==> config.mk <==
export PLATFORM = ihp-sg13g2
export DESIGN_NAME = fetch_queue
export DESIGN_NICKNAME = d
export VERILOG_FILES = /design/src/rtl/fetch_queue.sv
export SDC_FILE = /design/constraint.sdc
export NUM_CORES = 1
export LEC_CHECK = 0
export CAP_MARGIN = 25
export CORE_MARGIN = 20
export CORE_UTILIZATION = 50
export CTS_BUF_LIST = sg13g2_buf_8 sg13g2_buf_16
export DETAILED_ROUTE_END_ITERATION = 8
export DONT_BUFFER_PORTS = 1
export GPL_TIMING_DRIVEN = 0
export PLACE_DENSITY = 0.74
export SLEW_MARGIN = 20
export SYNTH_ARGS = -nofsm -noshare
export SYNTH_HDL_FRONTEND = slang
export SYNTH_SLANG_ARGS = --single-unit
==> constraint.sdc <==
create_clock -name clk -period 4.28 [get_ports clk]
set_input_delay 1.284 -clock clk [delete_from_list [all_inputs] [get_ports clk]]
set_output_delay 1.284 -clock clk [all_outputs]
set_load 0.01 [all_outputs]
==> src/rtl/fetch_queue.sv <==
// Instruction fetch queue: a single-outstanding fetch FSM feeding a DEPTH-entry FIFO towards decode.
// Define FETCH_QUEUE_BYPASS_EN to forward returning data straight to decode when the FIFO is empty.
module fetch_queue #(
  parameter int          DEPTH    = 4,
  parameter logic [31:0] RESET_PC = 32'h0000_0000
) (
  input  logic                     clk,
  input  logic                     startin,
  output logic                     imem_req,
  output logic [31:0]              imem_addr,
  input  logic                     imem_ack,
  input  logic [31:0]              imem_rdata,
  input  logic                     redirect,
  input  logic [31:0]              redirect_pc,
  input  logic                     id_ready,
  output logic                     id_valid,
  output logic [31:0]              id_instr,
  output logic [31:0]              id_pc_plus_4,
  output logic [$clog2(DEPTH):0]   occupancy
);

  localparam int              PW   = $clog2(DEPTH);
  localparam int              CW   = PW + 1;
  localparam logic [CW-1:0]   FULL = CW'(DEPTH);

  typedef enum logic [1:0] {
    IDLE = 2'd0,
    REQ  = 2'd1,
    DROP = 2'd2
  } state_e;

  state_e        state_q, state_d;
  logic [31:0]   fetch_pc_q, fetch_pc_d;
  logic [PW-1:0] rd_ptr_q, rd_ptr_d;
  logic [PW-1:0] wr_ptr_q, wr_ptr_d;
  logic [CW-1:0] count_q, count_d;
  logic [31:0]   instr_q [DEPTH];
  logic [31:0]   pc4_q   [DEPTH];

  logic          ack_take_s;
  logic          bypass_s;
  logic          push_s;
  logic          pop_s;
  logic [31:0]   pc_plus_4_s;
  logic [31:0]   redirect_target_s;

  assign pc_plus_4_s       = fetch_pc_q + 32'd4;
  assign redirect_target_s = redirect_pc & 32'hFFFF_FFFC;
  assign ack_take_s        = (state_q == REQ) && imem_ack && !redirect;

`ifdef FETCH_QUEUE_BYPASS_EN
  // Data returning into an empty queue is presented to decode in the same cycle.
  assign bypass_s = ack_take_s && (count_q == {CW{1'b0}});
`else
  assign bypass_s = 1'b0;
`endif

  assign push_s = ack_take_s && !(bypass_s && id_ready);
  assign pop_s  = (count_q != {CW{1'b0}}) && id_ready && !redirect;

  always_comb begin
    rd_ptr_d = rd_ptr_q;
    wr_ptr_d = wr_ptr_q;
    count_d  = count_q;
    if (redirect) begin
      rd_ptr_d = {PW{1'b0}};
      wr_ptr_d = {PW{1'b0}};
      count_d  = {CW{1'b0}};
    end else begin
      if (push_s) begin
        wr_ptr_d = wr_ptr_q + PW'(1);
      end else begin
        wr_ptr_d = wr_ptr_q;
      end
      if (pop_s) begin
        rd_ptr_d = rd_ptr_q + PW'(1);
      end else begin
        rd_ptr_d = rd_ptr_q;
      end
      case ({push_s, pop_s})
        2'b10:   count_d = count_q + CW'(1);
        2'b01:   count_d = count_q - CW'(1);
        default: count_d = count_q;
      endcase
    end
  end

  // Next state; count_d is the post-update occupancy that decides whether another slot can be reserved.
  always_comb begin
    state_d    = state_q;
    fetch_pc_d = fetch_pc_q;
    case (state_q)
      IDLE: begin
        if (redirect) begin
          fetch_pc_d = redirect_target_s;
        end else if (count_q < FULL) begin
          state_d = REQ;
        end else begin
          state_d = IDLE;
        end
      end
      REQ: begin
        if (redirect) begin
          fetch_pc_d = redirect_target_s;
          state_d    = imem_ack ? IDLE : DROP;
        end else if (imem_ack) begin
          fetch_pc_d = pc_plus_4_s;
          state_d    = (count_d < FULL) ? REQ : IDLE;
        end else begin
          state_d = REQ;
        end
      end
      DROP: begin
        if (redirect) begin
          fetch_pc_d = redirect_target_s;
        end else begin
          fetch_pc_d = fetch_pc_q;
        end
        if (imem_ack) begin
          state_d = IDLE;
        end else begin
          state_d = DROP;
        end
      end
      default: begin
        state_d = IDLE;
      end
    endcase
  end

  always_ff @(posedge clk) begin
    if (startin) begin
      state_q    <= IDLE;
      fetch_pc_q <= RESET_PC;
      rd_ptr_q   <= {PW{1'b0}};
      wr_ptr_q   <= {PW{1'b0}};
      count_q    <= {CW{1'b0}};
    end else begin
      state_q    <= state_d;
      fetch_pc_q <= fetch_pc_d;
      rd_ptr_q   <= rd_ptr_d;
      wr_ptr_q   <= wr_ptr_d;
      count_q    <= count_d;
    end
  end

  always_ff @(posedge clk) begin
    if (push_s && !startin) begin
      instr_q[wr_ptr_q] <= imem_rdata;
      pc4_q[wr_ptr_q]   <= pc_plus_4_s;
    end
  end

  always_comb begin
    imem_req  = 1'b0;
    imem_addr = 32'h0000_0000;
    if (!startin && (state_q == REQ)) begin
      imem_req  = 1'b1;
      imem_addr = fetch_pc_q;
    end else begin
      imem_req  = 1'b0;
    end
  end

  // Decode-side view is forced to zero while reset is asserted.
  always_comb begin
    id_valid     = 1'b0;
    id_instr     = 32'h0000_0000;
    id_pc_plus_4 = 32'h0000_0000;
    occupancy    = {CW{1'b0}};
    if (startin) begin
      id_valid = 1'b0;
    end else begin
      occupancy = count_q;
      if (count_q != {CW{1'b0}}) begin
        id_valid     = 1'b1;
        id_instr     = instr_q[rd_ptr_q];
        id_pc_plus_4 = pc4_q[rd_ptr_q];
      end else if (bypass_s) begin
        id_valid     = 1'b1;
        id_instr     = imem_rdata;
        id_pc_plus_4 = pc_plus_4_s;
      end else begin
        id_valid = 1'b0;
      end
    end
  end

endmodule

==> ihp-sg13g2_excerpts/config.mk <==
# Excerpt of ihp-sg13g2/config.mk
# A value set with ?= is a default, which the design's own settings replace.
export DONT_USE_CELLS += \
sg13g2_lgcp_1 \
sg13g2_sighold \
sg13g2_slgcp_1 \
sg13g2_dfrbp_2
export IO_PLACER_V ?= Metal2
export IO_PLACER_H ?= Metal3
export MIN_ROUTING_LAYER    ?= Metal2
export MAX_ROUTING_LAYER    ?= Metal5
==> ihp-sg13g2_excerpts/tech.lef <==
# Excerpt of ihp-sg13g2/lef/sg13g2_tech.lef
LAYER Metal1
  TYPE ROUTING ;
  DIRECTION HORIZONTAL ;
  PITCH 0.42 ;
  WIDTH 0.16 ;
END Metal1
LAYER Metal2
  TYPE ROUTING ;
  DIRECTION VERTICAL ;
  PITCH 0.48 ;
  WIDTH 0.20 ;
END Metal2
LAYER Metal3
  TYPE ROUTING ;
  DIRECTION HORIZONTAL ;
  PITCH 0.42 ;
  WIDTH 0.20 ;
END Metal3
LAYER Metal4
  TYPE ROUTING ;
  DIRECTION VERTICAL ;
  PITCH 0.48 ;
  WIDTH 0.20 ;
END Metal4
LAYER Metal5
  TYPE ROUTING ;
  DIRECTION HORIZONTAL ;
  PITCH 0.42 ;
  WIDTH 0.20 ;
END Metal5
# Excerpt of ihp-sg13g2/lef/sg13g2_stdcell.lef
SITE CoreSite
  CLASS CORE ;
  SIZE 0.48 BY 3.78 ;
END CoreSite
==> ihp-sg13g2_excerpts/setRC.tcl <==
# Excerpt of ihp-sg13g2/setRC.tcl
# Resistance in kohm and capacitance in pF, per um of wire. Final timing uses extracted values instead.
set_layer_rc -layer Metal2 -resistance 2.53519E-03 -capacitance 1.69121E-04
set_layer_rc -layer Metal3 -resistance 1.54329E-03 -capacitance 1.82832E-04
set_layer_rc -layer Metal4 -resistance 6.31424E-04 -capacitance 1.66454E-04
set_layer_rc -layer Metal5 -resistance 6.84051E-04 -capacitance 8.57431E-05
set_wire_rc -signal -resistance 2.07259E-03 -capacitance 1.73072E-04
set_wire_rc -clock -resistance 2.48603E-03 -capacitance 1.44812E-04
==> ihp-sg13g2_excerpts/cells.lib <==
/* Parts of the Liberty data used for synthesis and timing (excerpt, values as in the source). It
   holds, for a selection of cell families, the type with the most total area after synthesis (run
   1). Some cells of the worst setup path after layout (run 1) are included. Delay tables are given
   for some arcs of that path. Everything else is left out. */
/* ihp-sg13g2/lib/sg13g2_stdcell_typ_1p20V_25C.lib */
library (sg13g2_stdcell_typ_1p20V_25C) {
  delay_model : table_lookup;
  capacitive_load_unit (1,pf);
  leakage_power_unit : "1pW";
  time_unit : "1ns";
  voltage_unit : "1V";
  nom_temperature : 25;
  nom_voltage : 1.2;
  operating_conditions (sg13g2_stdcell_typ_1p20V_25C) {
    process : 1;
    temperature : 25;
    voltage : 1.2;
  }
  lu_table_template (TIMING_DELAY_7x7ds1) {
    variable_1 : input_net_transition;
    variable_2 : total_output_net_capacitance;
  }
  cell (sg13g2_a21oi_1) {
    area : 9.072;
    cell_leakage_power : 114.477;
    pin (Y) {
      direction : "output";
      function : "!((A1*A2)+B1)";
      max_capacitance : 0.3;
    }
    pin (A1) {
      direction : "input";
      capacitance : 0.00301392;
    }
    pin (A2) {
      direction : "input";
      capacitance : 0.00304949;
    }
    pin (B1) {
      direction : "input";
      capacitance : 0.00287829;
    }
  }
  cell (sg13g2_and2_1) {
    area : 9.072;
    cell_leakage_power : 137.61;
    pin (X) {
      direction : "output";
      function : "(A*B)";
      max_capacitance : 0.3;
      timing () {
        related_pin : "A";
        timing_sense : positive_unate;
        timing_type : combinational;
        cell_rise (TIMING_DELAY_7x7ds1) {
          index_1 ("0.0186, 0.0966, 0.174, 0.3294, 0.6408, 1.263, 2.5074");
          index_2 ("0.001, 0.0234, 0.039, 0.0648, 0.108, 0.18, 0.3");
          values ( \
            "0.0662975, 0.135082, 0.178785, 0.250414, 0.370133, 0.569514, 0.901405", \
            "0.0984872, 0.168245, 0.211872, 0.283658, 0.403311, 0.603293, 0.934841", \
            "0.119611, 0.190195, 0.234048, 0.305842, 0.425474, 0.624939, 0.957404", \
            "0.149466, 0.222967, 0.266575, 0.337999, 0.457728, 0.657588, 0.989787", \
            "0.189275, 0.270038, 0.31354, 0.384691, 0.503639, 0.703789, 1.03538", \
            "0.24278, 0.336912, 0.380839, 0.4522, 0.570777, 0.769751, 1.10164", \
            "0.314294, 0.430414, 0.478318, 0.550556, 0.670703, 0.870141, 1.2022" \
          );
        }
      }
    }
    pin (A) {
      direction : "input";
      capacitance : 0.00254256;
    }
    pin (B) {
      direction : "input";
      capacitance : 0.00253612;
    }
  }
  cell (sg13g2_dfrbpq_1) {
    area : 48.9888;
    cell_leakage_power : 510.516;
    pin (Q) {
      direction : "output";
      function : "IQ";
      max_capacitance : 0.3;
    }
    pin (CLK) {
      direction : "input";
      capacitance : 0.00276968;
    }
    pin (D) {
      direction : "input";
      capacitance : 0.00141962;
    }
    pin (RESET_B) {
      direction : "input";
      capacitance : 0.00508666;
    }
    ff (IQ,IQN) {
      clear : "RESET_B'";
      clocked_on : "CLK";
      next_state : "D";
    }
  }
  cell (sg13g2_mux2_1) {
    area : 18.144;
    cell_leakage_power : 246.339;
    pin (X) {
      direction : "output";
      function : "(!S*A0)+(S*A1)";
      max_capacitance : 0.3;
    }
    pin (A0) {
      direction : "input";
      capacitance : 0.00278055;
    }
    pin (A1) {
      direction : "input";
      capacitance : 0.00288461;
    }
    pin (S) {
      direction : "input";
      capacitance : 0.00505031;
    }
  }
  cell (sg13g2_nor2_1) {
    area : 7.2576;
    pin (Y) {
      direction : "output";
      function : "!(A+B)";
      max_capacitance : 0.3;
      timing () {
        related_pin : "A";
        timing_sense : negative_unate;
        timing_type : combinational;
        cell_rise (TIMING_DELAY_7x7ds1) {
          index_1 ("0.0186, 0.0966, 0.174, 0.3294, 0.6408, 1.263, 2.5074");
          index_2 ("0.001, 0.0234, 0.039, 0.0648, 0.108, 0.18, 0.3");
          values ( \
            "0.0419479, 0.172917, 0.262696, 0.410879, 0.65908, 1.07259, 1.76256", \
            "0.0656106, 0.20404, 0.294121, 0.442904, 0.691418, 1.10509, 1.79543", \
            "0.078468, 0.231196, 0.322426, 0.471306, 0.720053, 1.13415, 1.82326", \
            "0.0942048, 0.278964, 0.376611, 0.528871, 0.778382, 1.19248, 1.88214", \
            "0.113173, 0.354733, 0.468592, 0.635964, 0.89528, 1.31255, 2.0027", \
            "0.138483, 0.462657, 0.607311, 0.806095, 1.09842, 1.54006, 2.23976", \
            "0.171975, 0.607649, 0.801928, 1.06065, 1.41535, 1.92632, 2.68189" \
          );
        }
      }
    }
    pin (A) {
      direction : "input";
      capacitance : 0.00304068;
    }
    pin (B) {
      direction : "input";
      capacitance : 0.00291906;
    }
  }
}
Cells and area after synthesis (run 1), for the excerpt's cell types

Instances and area:

| cell                          | number | area (sq um) |
|---|---|---|
| dfrbpq_1                      | 289    | 14157.8 |
| mux2_1                        | 144    | 2612.7 |
| a21oi_1                       | 127    | 1152.1 |
| and2_1                        | 94     | 852.8 |
| nor2_1                        | 114    | 827.4 |
| types not in the excerpt (30) | 505    | 6669.3 |
| all cells                     | 1273   | 26272.1 |

Cell delays on the worst setup path of the routed design (run 1)

Extracted parasitics: loads include the wires, and delays are computed at the effective capacitance, not at the whole load.

Path type: input port to output port
Input arrival: 1.2840 ns

Arc by arc:

| cell   | timing arc | transitions | wire delay to the input (ns) | slew at the input (ns) | fanout | output load (pF) | arc delay (ns) |
|---|---|---|---|---|---|---|---|
| buf_1  | A->X       | fall->fall  | 0.0001                       | 0.0003                 | 2      | 0.0161           | 0.0819 |
| buf_1  | A->X       | fall->fall  | 0.0002                       | 0.0578                 | 8      | 0.0474           | 0.1782 |
| nor2_1 | A->Y       | fall->rise  | 0.0004                       | 0.1512                 | 1      | 0.0040           | 0.0946 |
| buf_1  | A->X       | rise->rise  | 0.0000                       | 0.0645                 | 2      | 0.0325           | 0.1599 |
| buf_1  | A->X       | rise->rise  | 0.0011                       | 0.1380                 | 8      | 0.0784           | 0.3119 |
| buf_1  | A->X       | rise->rise  | 0.0006                       | 0.3225                 | 3      | 0.0330           | 0.2275 |
| buf_1  | A->X       | rise->rise  | 0.0002                       | 0.1417                 | 8      | 0.0592           | 0.2600 |
| and2_1 | A->X       | rise->rise  | 0.0011                       | 0.2455                 | 1      | 0.0310           | 0.2259 |

Arrival time: 2.8291 ns
Data required time: 2.9960 ns
Slack: 0.1669 ns

==> impl_metrics.env, run 1 <==
export IMPL_die_w_um=269
export IMPL_slowest_delay_ns=0.31
export IMPL_path_max_fanout=8
export IMPL_p_sw_mw=1.02
export IMPL_holdWs_ns=0.283
export IMPL_root_buffer="buf_8"
export IMPL_antenna_found_initial=0
export IMPL_clock_skew_ns=0.0125
export IMPL_synth_top_cell_area_share_pct=53.9
export IMPL_relSlewSlack_pct=81.4
export IMPL_globalplace_congestion=0.556
export IMPL_cts_tree="done"
export IMPL_power_mw=6.61
export IMPL_post_cts_setup_buffer_count=0
export IMPL_drive_gt1_share_pct=6.79
export IMPL_place_area_um2=29100
export IMPL_ir_drop_mv=7.94
export IMPL_clkLatencyLatePin_ns=0.30
export IMPL_finalNonFillerCells=1708
export IMPL_path_class="in2out"
export IMPL_synth_area_top_cells="dfrbpq_1 54%, mux2_1 9.9%, mux4_1 9.0%"
export IMPL_synth_commonest_cells="289 x dfrbpq_1, 144 x mux2_1, 127 x a21oi_1"
export IMPL_avgRoutedWirePerCell_um=33.6
export IMPL_drv_slew=0
export IMPL_period_minus_slack_ns=4.11
export IMPL_setup_violations=0
export IMPL_hold_class="reg2reg"
export IMPL_p_per_area_nw_per_um2=212
export IMPL_fp_coreArea_um2=51100
export IMPL_synth_main_ff_cell="dfrbpq_1"
export IMPL_nWellTaps=0
export IMPL_ctsHoldBuffers=0
export IMPL_grt_pass1_wl_um=85100
export IMPL_comb_power_share_pct=5.6
export IMPL_fin_area_um2=31100
export IMPL_power_frac_seq_pct=59.1
export IMPL_rsz0062_at_grt="no"
export IMPL_yosysTopAreaCell="dfrbpq_1"
export IMPL_ys_ff_latch=289
export IMPL_die_h_um=269
export IMPL_drt_pass1_iterations=5
export IMPL_tns_ns=0
export IMPL_viasPerCell=6.23
export IMPL_crit_chain="buf_1, buf_1, nor2_1, buf_1, buf_1, buf_1, buf_1, and2_1"
export IMPL_synth_cell_type_count=35
export IMPL_register_area_um2=14200
export IMPL_status="completed"
export IMPL_avgSynthCellArea_um2=20.6
export IMPL_rows=59
export IMPL_nets=1774
export IMPL_postSynthCellCount=1273
export IMPL_cts_resized=0
export IMPL_drtIter0Drc=612
export IMPL_clockPowerShare_pct=35.3
export IMPL_yosysMostFrequentCell="dfrbpq_1"
export IMPL_synth_seq_area_share_pct=53.9
export IMPL_grt_overflow_total=0
export IMPL_endpoint_kind="primary output"
export IMPL_cp_common_cell="buf_1"
export IMPL_port_buffers=0
export IMPL_area_delta_synth_final_pct=18.5
export IMPL_maxCapViolCount=0
export IMPL_clock_sinks=289
export IMPL_worst_ep_arrival_time_ns=2.83
export IMPL_worstSetupStartpointType="input pin"
export IMPL_vias=10646
export IMPL_dp_cells=1656
export IMPL_required_ns=3.00
export IMPL_ant_nets=0
export IMPL_fillers=2489
export IMPL_n_antenna_cell=0
export IMPL_grt_pass1_vias=11053
export IMPL_grtUsageTotal_pct=10.2
export IMPL_synth_cell_area_um2=26300
export IMPL_worstMarginPinSlew_ns=0.467
export IMPL_swShare_pct=15.5
export IMPL_fmax_ghz=0.243
export IMPL_drc=0
export IMPL_grt_max_degree=11
export IMPL_multi_input_area_um2=10800
export IMPL_cts_buffers=46
export IMPL_yosys_warnings=1
export IMPL_initial_utilization_pct=51.5
export IMPL_num_io_pins=170
export IMPL_finalCritPeriodShare_pct=96.1
export IMPL_clk_pin_slew_ns=0.03
export IMPL_p_leak_nw=1440
export IMPL_wl_um=57400
export IMPL_cp_slowest_cell="buf_1"
export IMPL_hpwl_um=44700
export IMPL_hold_viol=0
export IMPL_internal_power_mw=5.59
export IMPL_htree_levels=3
export IMPL_clockBufferDepth=3
export IMPL_die_area_um2=72500
export IMPL_drv_fanout=0
cell type report:
class | instances | share of cell area (%)
multi-input combinational | 833 | 34.7
sequential | 289 | 45.5
inverter | 16 | 0.280
clock buffer | 50 | 6.65
tie | 293 | 6.83
timing repair buffer | 93 | 2.17
clock inverter | 1 | 0.0175
buffer | 133 | 3.85
layout by cell type, fill, tap and decap left out, types with 17 or more instances in the layout:
cell type / Yosys / layout
inv_1: 16 / 17
nand4_1: 21 / 21
and2_1: 94 / 94
xnor2_1: 19 / 19
nand2_1: 60 / 60
nor2_1: 114 / 114
mux2_1: 144 / 144
tiehi: 1 / 289
mux4_1: 62 / 62
a21oi_1: 127 / 127
dfrbpq_1: 289 / 289
nor3_1: 24 / 24
o21ai_1: 55 / 55
buf_1: 70 / 163
buf_2: 54 / 54
buf_16: 2 / 43
cells by family (layout without fill, tap and decap cells):
| kind of cell | count (synthesis) | count (layout) | share of synthesized area [%] |
|---|---|---|---|
| mux | 206 | 206 | 18.9 |
| other cells | 2 | 293 | 0.0552 |
| compound gates | 210 | 210 | 7.62 |
| xor+xnor | 34 | 34 | 1.88 |
| buf+inv | 149 | 293 | 4.90 |
| simple gates | 383 | 383 | 12.7 |
| flops | 289 | 289 | 53.9 |
through the flow:
| step | util, % | worst slack (ns) |
|---|---|---|
| 2_1_floorplan | - | 1.11 |
| 3_3_place_gp | 55.6 | 0.500 |
| 3_5_place_dp | 56.9 | 0.134 |
| 4_1_cts | 61.0 | 0.126 |
| 5_1_grt | 61.0 | 0.0155 |
| 6_report | 61.0 | 0.167 |
worst max-delay path: cells and delay by family:
kind	cells	cell delay, ns
AND/OR/NAND/NOR	2	0.32
buffers and inverters	6	1.22
power groups by stage:
stage               combinational [mW]  sequential (mW)  clock (mW)
finish                           0.373             3.90        2.33
floorplan                        0.289             3.92           0
global route                     0.407             3.91        2.45
global placement                 0.346             3.93           0
CTS                              0.366             3.90        2.35
detailed placement               0.363             3.93           0
final timing paths:
| check | slack [ns] | start | cells past startpoint | end |
|---|---|---|---|---|
| hold reg to reg | 0.28 | pc4_q[0][4]$_DFFE_PP_ | 2 | pc4_q[0][4]$_DFFE_PP_ |
| hold / removal | 0.28 | pc4_q[0][4]$_DFFE_PP_ | 2 | pc4_q[0][4]$_DFFE_PP_ |
| setup reg to reg | 2.07 | state_q[0]$_SDFFE_PP0P_ | 11 | instr_q[3][9]$_DFFE_PP_ |
| setup / recovery | 0.17 | startin | 8 | id_pc_plus_4[21] |
registers in the layout, indices dropped and copies added, names as in the netlist, named ones only:
signal,flops
fetch_pc_q,30
pc4_q,120
count_q,3
state_q,2
instr_q,128
wr_ptr_q,2
rd_ptr_q,2
per-layer routing:
metal,vias to the layer above,wire (um),GRT usage [%]
Metal5,-,81,0
Metal4,12,2260,0.172
Metal3,322,26600,16.8
Metal2,4973,28500,24.9
Metal1,5339,-,-
Power figures use the tool's default switching activity.
==> run 2: changes to the inputs <==
- CORE_ASPECT_RATIO: default -> 0.6
- REMOVE_ABC_BUFFERS: default -> 1
==> impl_metrics.env, run 2 (synthesis gave the netlist of run 1 again) <==
export IMPL_p_leak_nw=1500
export IMPL_avgRoutedWirePerCell_um=35.2
export IMPL_finalCritPeriodShare_pct=91.8
export IMPL_drive_gt1_share_pct=3.29
export IMPL_wl_um=56800
export IMPL_place_area_um2=28100
export IMPL_status="completed"
export IMPL_post_cts_setup_buffer_count=0
export IMPL_die_w_um=336
export IMPL_ctsHoldBuffers=0
export IMPL_drc=0
export IMPL_worstSetupStartpointType="input pin"
export IMPL_worstSetupPathDepth=6
export IMPL_clockPowerShare_pct=37.4
export IMPL_grt_pass1_wl_um=83600
export IMPL_drtIter0Drc=609
export IMPL_top_regs="instr_q: 128 flops, pc4_q: 120 flops, fetch_pc_q: 30 flops"
export IMPL_largest_reg_flops=128
export IMPL_nWellTaps=0
export IMPL_rsz0062_at_grt="no"
export IMPL_top_layer="Metal5"
export IMPL_swShare_pct=15.4
export IMPL_final_cell_mix="289 x dfrbpq_1, 289 x tiehi, 144 x mux2_1, 131 x buf_1, 127 x a21oi_1"
export IMPL_metal3_wirelength_um=26100
export IMPL_period_minus_slack_ns=3.93
export IMPL_hold_class="reg2reg"
export IMPL_drv_fanout=0
export IMPL_fmax_ghz=0.255
export IMPL_globalplace_congestion=0.512
export IMPL_cts_tree="done"
export IMPL_ant_nets=0
export IMPL_slowest_delay_ns=0.30
export IMPL_worst_ep_arrival_time_ns=2.64
export IMPL_grt_pass1_vias=10516
export IMPL_cp_top_family="buffers and inverters"
export IMPL_crit_chain="nor2_1, buf_1, buf_1, buf_1, buf_1, and2_1"
export IMPL_port_buffers=0
export IMPL_dp_slack_ns=0.241
export IMPL_comb_power_share_pct=4.7
export IMPL_num_io_pins=170
export IMPL_p_per_area_nw_per_um2=223
export IMPL_die_h_um=218
export IMPL_antenna_found_initial=0
export IMPL_area_delta_synth_final_pct=15.7
export IMPL_clk_pin_slew_ns=0.02
export IMPL_ir_drop_mv=3.05
export IMPL_clock_sinks=289
export IMPL_hpwl_um=44000
export IMPL_fin_area_um2=30400
export IMPL_finalNonFillerCells=1613
export IMPL_cts_buffers=46
export IMPL_clkLatencyLatePin_ns=0.28
export IMPL_rrSetupSlack_ns=1.51
export IMPL_wl_metal4_um=1740
export IMPL_drv_slew=0
export IMPL_p_sw_mw=1.04
export IMPL_top_register="instr_q"
export IMPL_internal_power_mw=5.73
export IMPL_vias=10295
export IMPL_path_buf_inv=4
export IMPL_layout_setup_ws_ns=0.351
export IMPL_dp_cells=1562
export IMPL_path_max_fanout=54
export IMPL_hold_path_depth=2
export IMPL_relSlewSlack_pct=74.2
export IMPL_maxCapViolCount=0
export IMPL_rows=46
export IMPL_setup_violations=0
export IMPL_nets=1679
export IMPL_path_class="in2out"
export IMPL_endpoint_kind="primary output"
export IMPL_drt_metal2_wl_um=29000
export IMPL_tns_ns=0
export IMPL_grt_max_degree=55
export IMPL_power_frac_seq_pct=57.9
export IMPL_cp_slowest_cell="buf_1"
export IMPL_rr_worst_depth=10
export IMPL_drt_pass1_iterations=4
export IMPL_clockBufferDepth=3
export IMPL_worstMarginPinSlew_ns=0.646
export IMPL_n_antenna_cell=0
export IMPL_htree_levels=3
export IMPL_cts_resized=0
export IMPL_root_buffer="buf_16"
export IMPL_hold_viol=0
export IMPL_grtUsageTotal_pct=10.0
export IMPL_initial_utilization_pct=51.1
export IMPL_viasPerCell=6.38
export IMPL_clock_skew_ns=0.0140
export IMPL_required_ns=3.00
export IMPL_cp_common_cell="buf_1"
export IMPL_grt_overflow_total=0
export IMPL_die_area_um2=73100
export IMPL_fp_coreArea_um2=51400
run 2: cell count changes in the layout (fill, tap and decap cells not counted):
cell and delta:
buf_1 -32, buf_16 +7, buf_4 -6, buf_8 -10
buf_2 -54
run 2: worst paths after layout:
| kind | start | to |
|---|---|---|
| worst min-delay path | pc4_q[0][5]$_DFFE_PP_ | pc4_q[0][5]$_DFFE_PP_ |
| worst max register to register | state_q[0]$_SDFFE_PP0P_ | instr_q[2][29]$_DFFE_PP_ |
| worst min register to register | pc4_q[0][5]$_DFFE_PP_ | pc4_q[0][5]$_DFFE_PP_ |
| worst max-delay path | startin | id_pc_plus_4[29] |
run 2: layer usage:
layer,track usage (%),up-vias
Metal5,0,-
Metal4,0.0988,5
Metal3,16.8,264
Metal2,23.8,4861
Metal1,-,5165
run 2: area by class of cell:
type,instances,area (um2)
Multi-Input combinational cell,833,10800
Tie cell,293,2130
Clock inverter,1,5.44
Fill cell,2526,21000
Timing Repair Buffer,131,951
Inverter,16,87.1
Clock buffer,50,2270
Sequential cell,289,14200
run 2: per-stage QoR:
stage                     util (%)  power, mW  hold WS (ns)
after floorplan                  -       4.19         0.262
after global placement        52.9       4.24         0.273
after detailed placement      54.7       4.26         0.277
after CTS                     59.1       6.79         0.284
after global routing          59.1       6.94         0.297
final                         59.1       6.77         0.284
run 2: worst register-to-register path: stages (launching register included):
cell,delay (ns)
dfrbpq_1,0.18
buf_1,0.17
nor2b_2,0.18
nand3_1,0.10
buf_1,0.19
buf_1,0.21
nor4_1,0.54
buf_1,0.27
buf_1,0.28
buf_1,0.31
mux2_1,0.22
run 2: power by group through the flow:
stage / Combinational [mW] / Sequential, mW / Clock [mW]
after floorplan: 0.258 / 3.93 / 0
after global placement: 0.300 / 3.94 / 0
after detailed placement: 0.311 / 3.95 / 0
after CTS: 0.315 / 3.92 / 2.56
after global routing: 0.350 / 3.93 / 2.66
final: 0.320 / 3.92 / 2.53
==> run 3: changes to the inputs <==
- CORE_MARGIN: 20 -> default
- SKIP_CTS_REPAIR_TIMING: default -> 1
- TNS_END_PERCENT: default -> 10
==> impl_metrics.env, run 3 (synthesis gave the netlist of run 1 again) <==
export IMPL_status="completed"
export IMPL_wl_um=56000
export IMPL_cp_top_family="buffers and inverters"
export IMPL_layout_setup_ws_ns=0.525
export IMPL_slowest_delay_ns=0.30
export IMPL_power_mw=6.77
export IMPL_nets=1681
export IMPL_grtUsageTotal_pct=10.3
export IMPL_port_buffers=0
export IMPL_cp_slowest_cell="buf_1"
export IMPL_cp_common_cell="buf_1"
export IMPL_maxCapViolCount=0
export IMPL_grt_max_degree=55
export IMPL_avgRoutedWirePerCell_um=34.7
export IMPL_vias=10051
export IMPL_required_ns=3.00
export IMPL_clk_pin_slew_ns=0.02
export IMPL_worstSetupStartpointType="input pin"
export IMPL_nWellTaps=0
export IMPL_drc=0
export IMPL_crit_chain="nor2_1, buf_1, buf_1, buf_1, and2_1"
export IMPL_wl_metal4_um=1100
export IMPL_num_io_pins=170
export IMPL_globalplace_congestion=0.499
export IMPL_relSlewSlack_pct=73.0
export IMPL_root_buffer="buf_16"
export IMPL_drv_fanout=0
export IMPL_fillers=2555
export IMPL_metal3_wirelength_um=26700
export IMPL_largest_reg_flops=128
export IMPL_ant_nets=0
export IMPL_setup_violations=0
export IMPL_period_minus_slack_ns=3.76
export IMPL_rows=46
export IMPL_top_register="instr_q"
export IMPL_n_antenna_cell=0
export IMPL_grt_pass1_wl_um=82800
export IMPL_clock_skew_ns=0.00482
export IMPL_drt_pass1_iterations=4
export IMPL_fp_coreArea_um2=51300
export IMPL_path_buf_inv=3
export IMPL_hold_viol=0
export IMPL_dp_slack_ns=0.373
export IMPL_hpwl_um=42900
export IMPL_worstMarginPinSlew_ns=0.677
export IMPL_ir_drop_mv=4.14
export IMPL_rsz0062_at_grt="no"
export IMPL_clkLatencyLatePin_ns=0.27
export IMPL_path_class="in2out"
export IMPL_drt_metal2_wl_um=28200
export IMPL_utilization_pct=59.3
export IMPL_grt_overflow_total=0
export IMPL_antenna_found_initial=0
export IMPL_drive_gt1_share_pct=3.28
export IMPL_die_area_um2=70300
export IMPL_hold_class="reg2reg"
export IMPL_drv_slew=0
export IMPL_cts_buffers=46
export IMPL_htree_levels=3
export IMPL_endpoint_kind="primary output"
export IMPL_cts_tree="done"
export IMPL_initial_utilization_pct=51.2
export IMPL_final_cell_mix="289 x dfrbpq_1, 289 x tiehi, 144 x mux2_1, 133 x buf_1, 127 x a21oi_1"
export IMPL_viasPerCell=6.22
export IMPL_die_w_um=331
export IMPL_finalCritPeriodShare_pct=87.7
export IMPL_grt_pass1_vias=10682
export IMPL_top_regs="instr_q: 128 flops, pc4_q: 120 flops, fetch_pc_q: 30 flops"
export IMPL_clockBufferDepth=3
export IMPL_worst_ep_arrival_time_ns=2.47
export IMPL_fmax_ghz=0.266
export IMPL_die_h_um=213
export IMPL_clock_sinks=289
export IMPL_path_max_fanout=54
export IMPL_p_leak_nw=1490
export IMPL_drtIter0Drc=669
export IMPL_p_per_area_nw_per_um2=223
export IMPL_area_delta_synth_final_pct=15.8
[run 3: cell count changes in the layout (fill, tap and decap cells not counted)]
cell / before / now
buf_1: 131 / 133
[run 3: metrics by stage]
stage,std cells,cell area (um2),setup TNS [ns],hold slack [ns]
finish,1615,30400,0,0.284
detailed placement,1564,28200,0,0.280
global placement,1431,27200,-1238.32,0.273
CTS,1615,30400,0,0.287
global route,1615,30400,0,0.295
floorplan,1431,27200,-431.58,0.262
[run 3: cell type report]
class                   instances  area [um2]  share of cell area, %
clock buffers                  50        2270                   7.45
clock inverters                 1        5.44                 0.0179
inverters                      16        87.1                  0.286
multi-input cells             833       10800                   35.5
flip-flops and latches        289       14200                   46.5
tie cells                     293        2130                   6.99
repair buffers                133         965                   3.17
[run 3: tightest hold or removal path: stages, from the launching register on]
cell      delay (ns)
dfrbpq_1        0.17
nand2_1         0.03
o21ai_1         0.04
[run 3: power breakdown]
group	switching, mW	internal [mW]
clock network	0.835	1.70
logic	0.145	0.174
registers	0.0608	3.86
[run 3: path summary, 6_finish.rpt]
kind                      startpoint                       end  slack [ns]  depth (start not counted)
max                          startin          id_pc_plus_4[26]        0.52                          5
min            pc4_q[0][8]$_DFFE_PP_     pc4_q[0][8]$_DFFE_PP_        0.28                          2
max reg2reg  state_q[0]$_SDFFE_PP0P_  instr_q[2][29]$_DFFE_PP_        1.42                         11
min reg2reg    pc4_q[0][8]$_DFFE_PP_     pc4_q[0][8]$_DFFE_PP_        0.28                          2
[run 3: layer usage]
layer   GRT usage (%)  vias up  share of wire (%)
Metal1              -     5153                  -
Metal2           23.3     4712                 50
Metal3           18.2      175                 48
Metal4          0.212       11                2.0
Metal5              0        -               0.12
